--- config.mk ---
export PLATFORM = ihp-sg13g2
export DESIGN_NAME = riscv_mem_arbiter
export DESIGN_NICKNAME = d
export VERILOG_FILES = /design/src/rtl/riscv_mem_pkg.sv /design/src/rtl/mem_arb_pick.sv /design/src/rtl/riscv_mem_arbiter.sv
export SDC_FILE = /design/constraint.sdc
export NUM_CORES = 1
export LEC_CHECK = 0
export BUFFER_PORTS_ARGS = -buffer_cell sg13g2_buf_4
export CELL_PAD_IN_SITES_DETAIL_PLACEMENT = 0
export CELL_PAD_IN_SITES_GLOBAL_PLACEMENT = 1
export CORE_MARGIN = 35
export CORE_UTILIZATION = 42
export DETAILED_ROUTE_END_ITERATION = 6
export HOLD_SLACK_MARGIN = 0.03
export PLACE_DENSITY_LB_ADDON = 0.1
export SLEW_MARGIN = 20
export SYNTH_ARGS = -nofsm -noshare
export SYNTH_HDL_FRONTEND = slang
export SYNTH_SLANG_ARGS = --single-unit
--- constraint.sdc ---
create_clock -name clk -period 1.9 [get_ports clk]
set_input_delay 0.475 -clock clk [delete_from_list [all_inputs] [get_ports clk]]
set_output_delay 0.475 -clock clk [all_outputs]
set_load 0.01 [all_outputs]
--- src/rtl/riscv_mem_pkg.sv ---
// Shared types and constants for the unified-memory arbiter between fetch and data ports.
package riscv_mem_pkg;

  typedef enum logic [1:0] {
    IDLE  = 2'd0,
    ISSUE = 2'd1,
    WAIT  = 2'd2,
    RESP  = 2'd3
  } arb_state_t;

  typedef enum logic {
    REQ_I = 1'b0,
    REQ_D = 1'b1
  } req_id_t;

  localparam logic [2:0] SIZE_WORD  = 3'b010;
  localparam logic [2:0] SIZE_DWORD = 3'b011;

endpackage

--- src/rtl/mem_arb_pick.sv ---
// Combinational winner selection: data has priority unless fetch has been starved too long.
// Kept standalone so extra requesters (e.g. a page-table walker) can slot in later.
module mem_arb_pick (
  input  logic i_req,
  input  logic d_req,
  input  logic streak_full,
  output logic grant_i,
  output logic grant_d
);

  assign grant_d = d_req && !(i_req && streak_full);
  assign grant_i = i_req && (!d_req || streak_full);

endmodule

--- src/rtl/riscv_mem_arbiter.sv ---
// Single-outstanding arbiter sharing one fixed-latency memory between fetch and data ports.
// state | meaning
// IDLE  | no transaction; grant a requester and latch its command
// ISSUE | mem_req held with latched fields until mem_ready
// WAIT  | read accepted; latency counter runs down to the data cycle
// RESP  | one-cycle rvalid to the held requester
module riscv_mem_arbiter
  import riscv_mem_pkg::*;
#(
  parameter int ADDR_W     = 64,
  parameter int MEM_LAT    = 2,
  parameter int STARVE_MAX = 4
) (
  input  logic              clk,
  input  logic              rst,
  input  logic              i_req,
  input  logic [ADDR_W-1:0] i_addr,
  output logic              i_gnt,
  output logic              i_rvalid,
  output logic [31:0]       i_rdata,
  input  logic              d_req,
  input  logic [ADDR_W-1:0] d_addr,
  input  logic              d_we,
  input  logic [63:0]       d_wdata,
  input  logic [2:0]        d_size,
  output logic              d_gnt,
  output logic              d_rvalid,
  output logic [63:0]       d_rdata,
  output logic              mem_req,
  output logic [ADDR_W-1:0] mem_addr,
  output logic              mem_we,
  output logic [63:0]       mem_wdata,
  output logic [2:0]        mem_size,
  input  logic              mem_ready,
  input  logic [63:0]       mem_rdata,
  output logic              busy
);

  localparam int LAT_W = (MEM_LAT < 2) ? 1 : $clog2(MEM_LAT + 1);
  localparam int STK_W = (STARVE_MAX < 2) ? 1 : $clog2(STARVE_MAX + 1);

  arb_state_t        state, state_nxt;
  logic [STK_W-1:0]  streak;
  logic [LAT_W-1:0]  lat_cnt;
  req_id_t           hold_id;
  logic [ADDR_W-1:0] hold_addr;
  logic              hold_we;
  logic [63:0]       hold_wdata;
  logic [2:0]        hold_size;
  logic [63:0]       rdata_q;
  logic              streak_full, pick_i, pick_d, grant_i, grant_d, accept;

  assign streak_full = (streak == STK_W'(STARVE_MAX));

  mem_arb_pick u_pick (
    .i_req       (i_req),
    .d_req       (d_req),
    .streak_full (streak_full),
    .grant_i     (pick_i),
    .grant_d     (pick_d)
  );

  assign grant_i = (state == IDLE) && pick_i;
  assign grant_d = (state == IDLE) && pick_d;
  assign accept  = (state == ISSUE) && mem_ready;

  always_ff @(posedge clk) begin
    if (rst) state <= IDLE;
    else     state <= state_nxt;
  end

  always_comb begin
    state_nxt = state;
    case (state)
      IDLE:    if (grant_i || grant_d) state_nxt = ISSUE;
      ISSUE:   if (mem_ready) state_nxt = hold_we ? RESP : WAIT;
      WAIT:    if (lat_cnt == LAT_W'(1)) state_nxt = RESP;
      RESP:    state_nxt = IDLE;
      default: state_nxt = IDLE;
    endcase
  end

  // Fetch commands are always word reads; data commands carry their own fields.
  always_ff @(posedge clk) begin
    if (rst) begin
      streak     <= '0;
      lat_cnt    <= '0;
      hold_id    <= REQ_I;
      hold_addr  <= '0;
      hold_we    <= 1'b0;
      hold_wdata <= '0;
      hold_size  <= '0;
      rdata_q    <= '0;
    end else begin
      if (grant_i || grant_d) begin
        hold_id    <= grant_d ? REQ_D : REQ_I;
        hold_addr  <= grant_d ? d_addr : i_addr;
        hold_we    <= grant_d && d_we;
        hold_wdata <= grant_d ? d_wdata : 64'd0;
        hold_size  <= grant_d ? d_size : SIZE_WORD;
        if (grant_i || !i_req) streak <= '0;
        else if (!streak_full) streak <= streak + 1'b1;
      end
      if (accept && !hold_we) begin
        lat_cnt <= LAT_W'(MEM_LAT);
      end else if (state == WAIT) begin
        lat_cnt <= lat_cnt - 1'b1;
        if (lat_cnt == LAT_W'(1)) rdata_q <= mem_rdata;
      end
    end
  end

  always_comb begin
    i_gnt     = grant_i;
    d_gnt     = grant_d;
    busy      = (state != IDLE);
    i_rvalid  = 1'b0;
    i_rdata   = '0;
    d_rvalid  = 1'b0;
    d_rdata   = '0;
    mem_req   = 1'b0;
    mem_addr  = '0;
    mem_we    = 1'b0;
    mem_wdata = '0;
    mem_size  = '0;
    case (state)
      ISSUE: begin
        mem_req   = 1'b1;
        mem_addr  = hold_addr;
        mem_we    = hold_we;
        mem_wdata = hold_wdata;
        mem_size  = hold_size;
      end
      RESP: begin
        if (hold_id == REQ_I) begin
          i_rvalid = 1'b1;
          i_rdata  = hold_addr[2] ? rdata_q[63:32] : rdata_q[31:0];
        end else begin
          d_rvalid = 1'b1;
          d_rdata  = hold_we ? 64'd0 : rdata_q;
        end
      end
      default: ;
    endcase
  end

endmodule

# After elaboration in Yosys (flattened, before gate mapping)
# Cells that the tools add are included.
# totals
regBits	204
inputBits	265
out_inout_bits	234
elab_cells	72
# classes
add_sub_neg	2
eq_ne	9
n_mux	28
n_bitwise	1
n_reduce_logical	22
# op_table
cell	n
$mux 64	7
$mux 32	3
$mux 3	4
$mux 2	5
$logic_and 1x1->1	8
$mux 1	8
$pmux 2 s4	1
$reduce_and 3->1	2
$eq 2x1->1 const B	2
$eq 2x2->1 const B	2
$logic_not 1->1	4
$ne 2x1->1 const B	2
$ne 2x2->1 const B	2
$reduce_bool 2->1	2
$add 3x1->3 const B	1
$eq 3x3->1 const B	1
$logic_or 1x1->1	3
$logic_not 2->1	1
$reduce_and 2->1	1
$reduce_or 2->1	1
$sub 2x1->2 const B	1
$not 1->1	1

# Longest topological paths before layout
# Gate-level depths: netlist (run 1).
# depth
word_depth	8
depth_mapped	9
depth_no_buf	5

# Modules after synthesis
# From an unflattened synthesis (run 1), not the netlist that was laid out.
# unflattened
cells_unflattened	1251
area_unflattened_um2	20404.0
# modules_own_cells
mod	n_inst	cells_per_inst	area_per_inst_um2	seq_area_each_um2
riscv_mem_arbiter	1	1247	20371.3	9993.7
mem_arb_pick	1	4	32.7	0.0

# Worst setup path before layout (run 1)
# OpenSTA, ideal clock, no wires.
# synth_path
path_kind	in2out
startpoint	in i_req
endpoint	out d_gnt
t_arrival_ps	916
t_required_ps	1425
setup_slack_ps	509
stages	5
n_path_buf	2
path_cell_list	buf_4 inv_1 nor4_2 buf_8 nor2_1
# synth_via
elab_chain_cells	4
# synth_lines
element	line	rtl
from (decl)	riscv_mem_arbiter.sv:16	input logic i_req,
$logic_and 1x1->1	mem_arb_pick.sv:11	assign grant_d = d_req && !(i_req && streak_full);
$logic_not 1->1	mem_arb_pick.sv:11	
$logic_and 1x1->1	mem_arb_pick.sv:11	
$logic_and 1x1->1	riscv_mem_arbiter.sv:64	assign grant_d = (state == IDLE) && pick_d;
to (decl)	riscv_mem_arbiter.sv:26	output logic d_gnt,
# Every way passes these cells.

# Worst setup path in the final report (run 1)
# layout_path
startpoint	reg state[1]
endpoint	out d_rdata[9]
# layout_via
elab_chain_cells	2
# layout_lines
element	line	rtl
from (decl)	riscv_mem_arbiter.sv:42	arb_state_t state, state_nxt;
from (signal assigned)	riscv_mem_arbiter.sv:69	else state <= state_nxt;
$eq 2x2->1	riscv_mem_arbiter.sv:126	case (state)
$mux 64	riscv_mem_arbiter.sv:126	
to (decl)	riscv_mem_arbiter.sv:28	output logic [63:0] d_rdata,
# Every way passes these cells.

==> results of run 1 <==
-- power breakdown --
part / internal (mW) / switching (mW) / total [mW]
logic: 0.948 / 1.06 / 2.00
registers: 6.31 / 0.135 / 6.44
clock network: 2.33 / 1.30 / 3.62
-- cell usage in the layout, fill, tap and decap left out, types with 4 or more instances in the layout --
| cell type | count |
|---|---|
| buf_4 | 505 |
| nand2_1 | 264 |
| a21oi_1 | 234 |
| tiehi | 204 |
| buf_1 | 202 |
| dfrbpq_1 | 201 |
| and2_1 | 196 |
| inv_1 | 70 |
| o21ai_1 | 68 |
| nand3_1 | 67 |
| and3_1 | 66 |
| a221oi_1 | 66 |
| buf_2 | 36 |
| buf_16 | 28 |
| buf_8 | 10 |
| nor2_1 | 5 |
| nor2b_1 | 4 |
-- state kept, by name (all words and copies together), names as in the netlist --
name	count
lat_cnt	2
hold_wdata	64
hold_addr	64
hold_size	3
streak	3
hold_id	1
state	2
hold_we	1
rdata_q	64
-- cell families (layout without fill, tap and decap cells) --
family / Yosys count / after routing / share of synthesized area (%)
compound gates: 371 / 371 / 17.25
xor+xnor: 1 / 1 / 0.06708
buf+inv: 222 / 853 / 11.31
flops: 204 / 204 / 46.18
other cells: 1 / 204 / 0.03354
simple gates: 622 / 622 / 25.16
-- final timing paths --
| check | cells past startpoint | start | end |
|---|---|---|---|
| worst min register to register | 2 | hold_wdata[21] | hold_wdata[21] |
| worst max register to register | 8 | state[0] | hold_addr[8] |
| worst min-delay path | 2 | hold_wdata[21] | hold_wdata[21] |
| worst max-delay path | 7 | state[1] | d_rdata[9] |
-- metrics by stage --
stage,area [sq um],util (%),cells,hold slack [ps]
finish,31710,62.75,2255,290.4
global route,31710,62.75,2255,301.3
CTS,31620,62.58,2251,294.1
detailed placement,30210,59.79,2217,286.7
global placement,30210,59.79,2217,283.2
floorplan,23110,-,1624,276.8
-- metal layers --
layer	part of all wire [%]	vias up	GRT usage (%)	routed length, microns
Metal3	47	262	17.82	34390
Metal5	0	-	0	0
Metal4	2.3	0	0.1331	1645
Metal2	50	5732	24.33	36560
Metal1	-	6405	-	-
-- repair_timing --
| action | 4_1_cts | 5_1_grt |
|---|---|---|
| setup buffers | 0 | 4 |
| gates resized for setup | 7 | 19 |
| pin swaps | 0 | 1 |
| endpoints found under the hold margin | 0 | 0 |
| setup endpoints to repair | 65 | 115 |
-- worst min-delay path: cells and delay by family (launching register included) --
kind               cells  cell delay [ps]
and+or+nand+nor        1               30
DFF                    1              170
AOI/OAI and AO/OA      1               50
-- layout make-up --
class / count / area (sq um)
tie: 204 / 1481
timing repair buffer: 748 / 9241
clock buffer: 33 / 1388
multi-input combinational: 994 / 9199
inverter: 71 / 388.3
clock inverter: 1 / 10.89
fill: 2718 / 18820
sequential: 204 / 9999
==> results.cfg, run 1 <==
[status]
outcome = finished clean

[power]
power.density_nw_per_um2 = 380.6
peakVddDrop_v = 0.008424
p_total_mw = 12.07
p_leak_nw = 1402

[final_layout]
drive_gt1_share_pct = 26.30
diodes = 0
synthToLayoutAreaGrowth_pct = 46.53
nets = 2519

[flow_run]
maxCapViolations = 0

[synthesis]
synth_area_leader_cell = dfrbpq_1
ys.flop_type = dfrbpq_1
syn_area_sq_um = 21640
yosys.cell_count.top_type = nand2_1
synth_cells = 1421
yosysUniqueCellTypes = 31
synth_top_area_share_pct = 46.18
synth_area_leaders = dfrbpq_1 (46%), a21oi_1 (9.8%), nand2_1 (8.9%)
yosysWarnings = 1
seq_area_frac_synth_pct = 46.18
synth.avg_cell_area_sq_um = 15.23
synth_seq_cells = 204
ys_top_cells_by_count = nand2_1 (264), a21oi_1 (234), dfrbpq_1 (204)

[sta]
setup-violations-final = 0
hold_viol = 0
final_max_slew_viol_count = 0
worstMarginPinSlew_ps = 343.2
min_period_over_period_pct = 92.64
drv_fanout = 0
slew_headroom_pct = 86.31
timing.fmax_mhz = 568.1
rsz0062_at_grt = false
layout_min_cycle_time_ps = 1760
layout_setup_ws_ps = 139.9
fin_skew_ps = 6.892
fin_tns_setup_ps = 0

[detailed_routing]
first_pass_iters = 5
wire_per_inst_microns = 32.19
vias = 12399
ant_nets = 0
drt_iter0_markers = 682
vias_per_cell = 5.498
route.detailed.drc = 0
routed_wl_microns = 72590

[critical_path]
crit_path_end_kind = primary output
cp_slowest_cell = dfrbpq_2
crit_path_start_kind = flip-flop
crit_required_ps = 1420
path_cells = and3_1 > nor2b_2 > buf_8 > buf_2 > buf_2 > and2_1 > buf_4
reg2reg_slack_ps = 360
critical_path_class = flip-flop to primary output
crit_top_cell = buf_2
slowest_delay_ps = 210
crit_fanout = 7
crit_buf_inv = 4
arrival_ps = 1290
crit_family = buffers and inverters

[clock_network]
cts_max_path_buffers = 3
cts.sinks = 204
clk_pin_slew_ps = 30
cts_root_buffer = buf_8
cts_tree = done
cts_buffers = 31
cts_hold_buffers = 0
clk_latency_ps = 310
htree_levels = 2

[global_routing]
overflow = 0
antenna_found_initial = 0
grt_util_all_layers_pct = 10.43
grt_pass1_vias = 12948
grt_pass1_wl_microns = 103400
grt_max_degree = 9

[placed_design]
dp_hpwl_microns = 62570
place_congestion = 0.6277
pre_cts_slack_ps = 236.6
port_buffers = 498

[die]
initial_utilization_pct = 42.83
nWellTaps = 0
die_height_microns = 297.0
rows = 59
dieArea_sq_um = 88200
die_w_microns = 297.0
pin_count = 499
fp.coreArea_sq_um = 50530

[hold_path]
hp-class = flip-flop to flip-flop
(Power assumes the default switching activity.)
==> run 2, diff against run 1 <==
- SETUP_SLACK_MARGIN: unset -> 0.5
==> results.cfg, run 2 (synthesis gave the netlist of run 1 again) <==
[final_layout]
nets = 2579
stdcell_count = 2315
final_area_sq_um = 36670
synthToLayoutAreaGrowth_pct = 69.44
layout_commonest_cell = buf_4
diodes = 0
reg_top3 = hold_addr x64, hold_wdata x64, rdata_q x64
drive_gt1_share_pct = 33.61
mostFrequentLayoutCells = buf_4 (344), nand2_1 (262), buf_8 (214)

[die]
initial_utilization_pct = 42.83
pin_count = 499
nWellTaps = 0
dieArea_sq_um = 88200
die_height_microns = 297.0
die_w_microns = 297.0
rows = 59
fp.coreArea_sq_um = 50530

[sta]
holdWs_ps = 291.7
final_max_slew_viol_count = 0
layout_min_cycle_time_ps = 1742
setup-violations-final = 0
layout_setup_ws_ps = 158.3
slew_headroom_pct = 91.65
drv_fanout = 0
worstMarginPinSlew_ps = 209.5
min_period_over_period_pct = 91.67
fin_tns_setup_ps = 0
timing.fmax_mhz = 574.1
rsz0062_at_grt = true
hold_viol = 0
fin_skew_ps = 5.588

[placed_design]
place_congestion = 0.6277
pre_cts_slack_ps = 236.6
port_buffers = 498
dp_hpwl_microns = 62570
dpl_cell_area_sq_um = 30210
dp_cells = 2217

[global_routing]
grt_max_degree = 9
grt_util_metal2_pct = 24.92
use_metal4_pct = 0.009506
use_metal3_pct = 17.96
grt_pass1_wl_microns = 104700
overflow = 0
antenna_found_initial = 0
top_usage_layer = Metal2
grt_util_all_layers_pct = 10.58
grt_pass1_vias = 13033

[status]
outcome = finished clean

[clock_network]
clk_latency_ps = 300
cts_root_buffer = buf_8
cts_buffers = 31
cts_hold_buffers = 0
cts_max_path_buffers = 3
cts.sinks = 204
cts_tree = done
htree_levels = 2
clk_pin_slew_ps = 30

[detailed_routing]
drt_iter0_markers = 720
wire_per_inst_microns = 33.08
vias_per_cell = 5.587
route.detailed.drc = 0
first_pass_iters = 5
routed_wl_microns = 76570
ant_nets = 0
vias = 12935

[critical_path]
crit_path_end_kind = primary output
crit_required_ps = 1420
reg2reg_slack_ps = 460
r2r_cells = 12
critical_path_class = flip-flop to primary output
r2r-end = hold_addr[11]
rr_startpoint = state[1]
crit_fanout = 7
crit_path_start_kind = flip-flop
arrival_ps = 1270

[hold_path]
worstHoldStart = hold_wdata[21]
holdPathStages = 2
holdPathEnd = hold_wdata[21]
hp-class = flip-flop to flip-flop

[power]
peakVddDrop_v = 0.009537
power.density_nw_per_um2 = 357.7
p_leak_nw = 1284

[flow_run]
maxCapViolations = 0
run 2: changes by cell type in the layout (fill, tap and decap cells not counted), moves of 3 or more:
| cell | change |
|---|---|
| buf_8 | +204 |
| and2_2 | +16 |
| dfrbpq_2 | +3 |
| buf_16 | +52 |
| dfrbpq_1 | -3 |
| buf_4 | -161 |
| a21oi_1 | -50 |
| inv_1 | -4 |
| a21oi_2 | +50 |
| buf_2 | +11 |
| buf_1 | -46 |
| and2_1 | -16 |
run 2: worst max path at each step:
stage / from / end
floorplan: i_req / d_gnt
global placement: state[1] / d_rdata[58]
detailed placement: i_req / hold_addr[8]
CTS: state[1] / d_rdata[58]
global route: state[1] / d_rvalid
finish: state[1] / d_rdata[26]
run 2: area by class of cell:
class                   instances  area (sq um)
clock inverters                 1         10.89
fillers                      2243         13860
tie cells                     204          1481
repair buffers                808         13840
clock buffers                  33          1388
multi-input cells             994          9520
inverters                      71         420.9
flip-flops and latches        204         10000
run 2: worst max-delay path: stages, from the launching register on:
cell      delay, ps
dfrbpq_2        190
and3_1          150
nor2b_2         130
buf_8           120
buf_16           90
buf_16           70
and2_1          120
buf_8            90
run 2: per-layer routing:
| metal | share of wire [%] | routed length [microns] |
|---|---|---|
| Metal5 | 0.0013 | 1 |
| Metal3 | 46 | 35070 |
| Metal4 | 3.2 | 2428 |
| Metal2 | 51 | 39070 |
run 2: repair_timing:
action	CTS	global route
pin swaps	2	65
setup buffers	21	43
setup endpoints to repair	325	396
gates cloned	0	0
gates resized for setup	145	408
run 2: stage by stage:
stage | utilization (%) | power [mW]
after CTS | 64.68 | 12.20
after floorplan | - | 7.679
after global routing | 72.57 | 13.53
after global placement | 59.79 | 8.428
final | 72.57 | 13.12
after detailed placement | 59.79 | 8.465
run 2: where the power goes:
| group | switching (mW) | internal [mW] |
|---|---|---|
| registers | 0.136 | 6.31 |
| clock network | 1.31 | 2.33 |
| logic | 1.25 | 1.79 |
| total | 2.69 | 10.4 |
==> run 3, diff against run 2 <==
- CORE_ASPECT_RATIO: unset -> 1.5
==> results.cfg, run 3 (synthesis gave the netlist of run 1 again) <==
[sta]
layout_setup_ws_ps = 195.0
min_period_over_period_pct = 89.74
setup-violations-final = 0
fin_skew_ps = 8.007
rsz0062_at_grt = true
layout_min_cycle_time_ps = 1705
final_max_slew_viol_count = 0
timing.fmax_mhz = 586.5
slew_headroom_pct = 92.15
worstMarginPinSlew_ps = 196.8
hold_viol = 0
fin_tns_setup_ps = 0
drv_fanout = 0
holdWs_ps = 287.9

[power]
power.density_nw_per_um2 = 364.0
p_leak_nw = 1308
p_total_mw = 12.89
peakVddDrop_v = 0.008552

[detailed_routing]
first_pass_iters = 4
wire_per_inst_microns = 32.17
vias_per_cell = 5.438
route.detailed.drc = 0
routed_wl_microns = 73660
drt_iter0_markers = 707
ant_nets = 0
vias = 12452

[clock_network]
clk_latency_ps = 310
clk_pin_slew_ps = 30
cts.sinks = 204
cts_max_path_buffers = 3
cts_tree = done
cts_hold_buffers = 0
cts_root_buffer = buf_8
cts_buffers = 31
htree_levels = 2

[final_layout]
synthToLayoutAreaGrowth_pct = 63.71
diodes = 0
multi_input_area_sq_um = 9448
reg_top3 = hold_addr x64, hold_wdata x64, rdata_q x64
drive_gt1_share_pct = 33.49
utilization_pct = 70.25
layout_commonest_cell = buf_4
fill_cells = 2393
seq_area_sq_um = 10000
nets = 2554
mostFrequentLayoutCells = buf_4 (369), nand2_1 (263), tiehi (204)

[critical_path]
critical_path_class = flip-flop to primary output
crit_family = buffers and inverters
cp_slowest_cell = dfrbpq_2
crit_fanout = 7
crit_required_ps = 1420
arrival_ps = 1230
path_cells = and3_1 > nor2b_2 > buf_8 > buf_1 > buf_8 > and2_1 > buf_4
crit_top_cell = buf_8
crit_buf_inv = 4
crit_path_start_kind = flip-flop
slowest_delay_ps = 200
crit_path_end_kind = primary output

[placed_design]
pre_cts_slack_ps = 257.5
port_buffers = 498
dp_hpwl_microns = 62000
place_congestion = 0.6046

[die]
nWellTaps = 0
die_w_microns = 255.3
fp.coreArea_sq_um = 50430
dieArea_sq_um = 88850
die_height_microns = 348.0
rows = 72
pin_count = 499
initial_utilization_pct = 42.91

[global_routing]
grt_pass1_wl_microns = 101900
overflow = 0
antenna_found_initial = 0
grt_max_degree = 9
grt_pass1_vias = 12792
grt_util_all_layers_pct = 10.30

[status]
outcome = finished clean

[hold_path]
hp-class = flip-flop to flip-flop

[flow_run]
maxCapViolations = 0
## run 3: power by group
group          internal (mW)  switching, mW
logic                   1.66           1.20
registers               6.31          0.138
clock network           2.33           1.26
total                   10.3           2.60
## run 3: per-layer routing
metal	wire, microns	vias up	share of wire, %	global-route usage [%]
Metal2	34790	5684	47	22.61
Metal3	36820	272	50	18.63
Metal4	2055	0	2.8	0.2857
Metal1	-	6496	-	-
Metal5	0	-	0	0
## run 3: area by class of cell
type	count	share of cell area [%]
tie	204	4.179
clock buffer	33	3.918
inverter	71	1.106
multi-input combinational	994	26.67
sequential	204	28.23
timing repair buffer	783	35.86
clock inverter	1	0.03073
## run 3: repair_timing
action / in CTS / in global routing
gates resized for setup: 161 / 313
gates cloned: 0 / 0
pin swaps: 11 / 66
setup endpoints to repair: 301 / 379
setup buffers: 18 / 24
## run 3: path summary, 6_finish.rpt
kind                                      from              to  slack, ps  cells past startpoint
worst min register to register  hold_wdata[27]  hold_wdata[27]        290                      2
worst max-delay path                  state[0]     d_rdata[61]        200                      7
worst min-delay path            hold_wdata[27]  hold_wdata[27]        290                      2
worst max register to register        state[0]  hold_wdata[30]        460                     12
## run 3: worst reg2reg max path, stage by stage, from the launching register on
cell      delay, ps
dfrbpq_2        200
buf_1            80
nor2_2          120
buf_2           120
buf_1            70
buf_2            80
and2_2          150
buf_8           110
buf_16           80
buf_2            80
buf_8            70
nand3_1          90
a21oi_1          80
## run 3: stage by stage
step / instance area, sq um / instances
6_report: 35420 / 2290
5_1_grt: 35420 / 2290
4_1_cts: 33060 / 2266
3_5_place_dp: 30200 / 2214
3_3_place_gp: 30200 / 2214
2_1_floorplan: 23110 / 1624
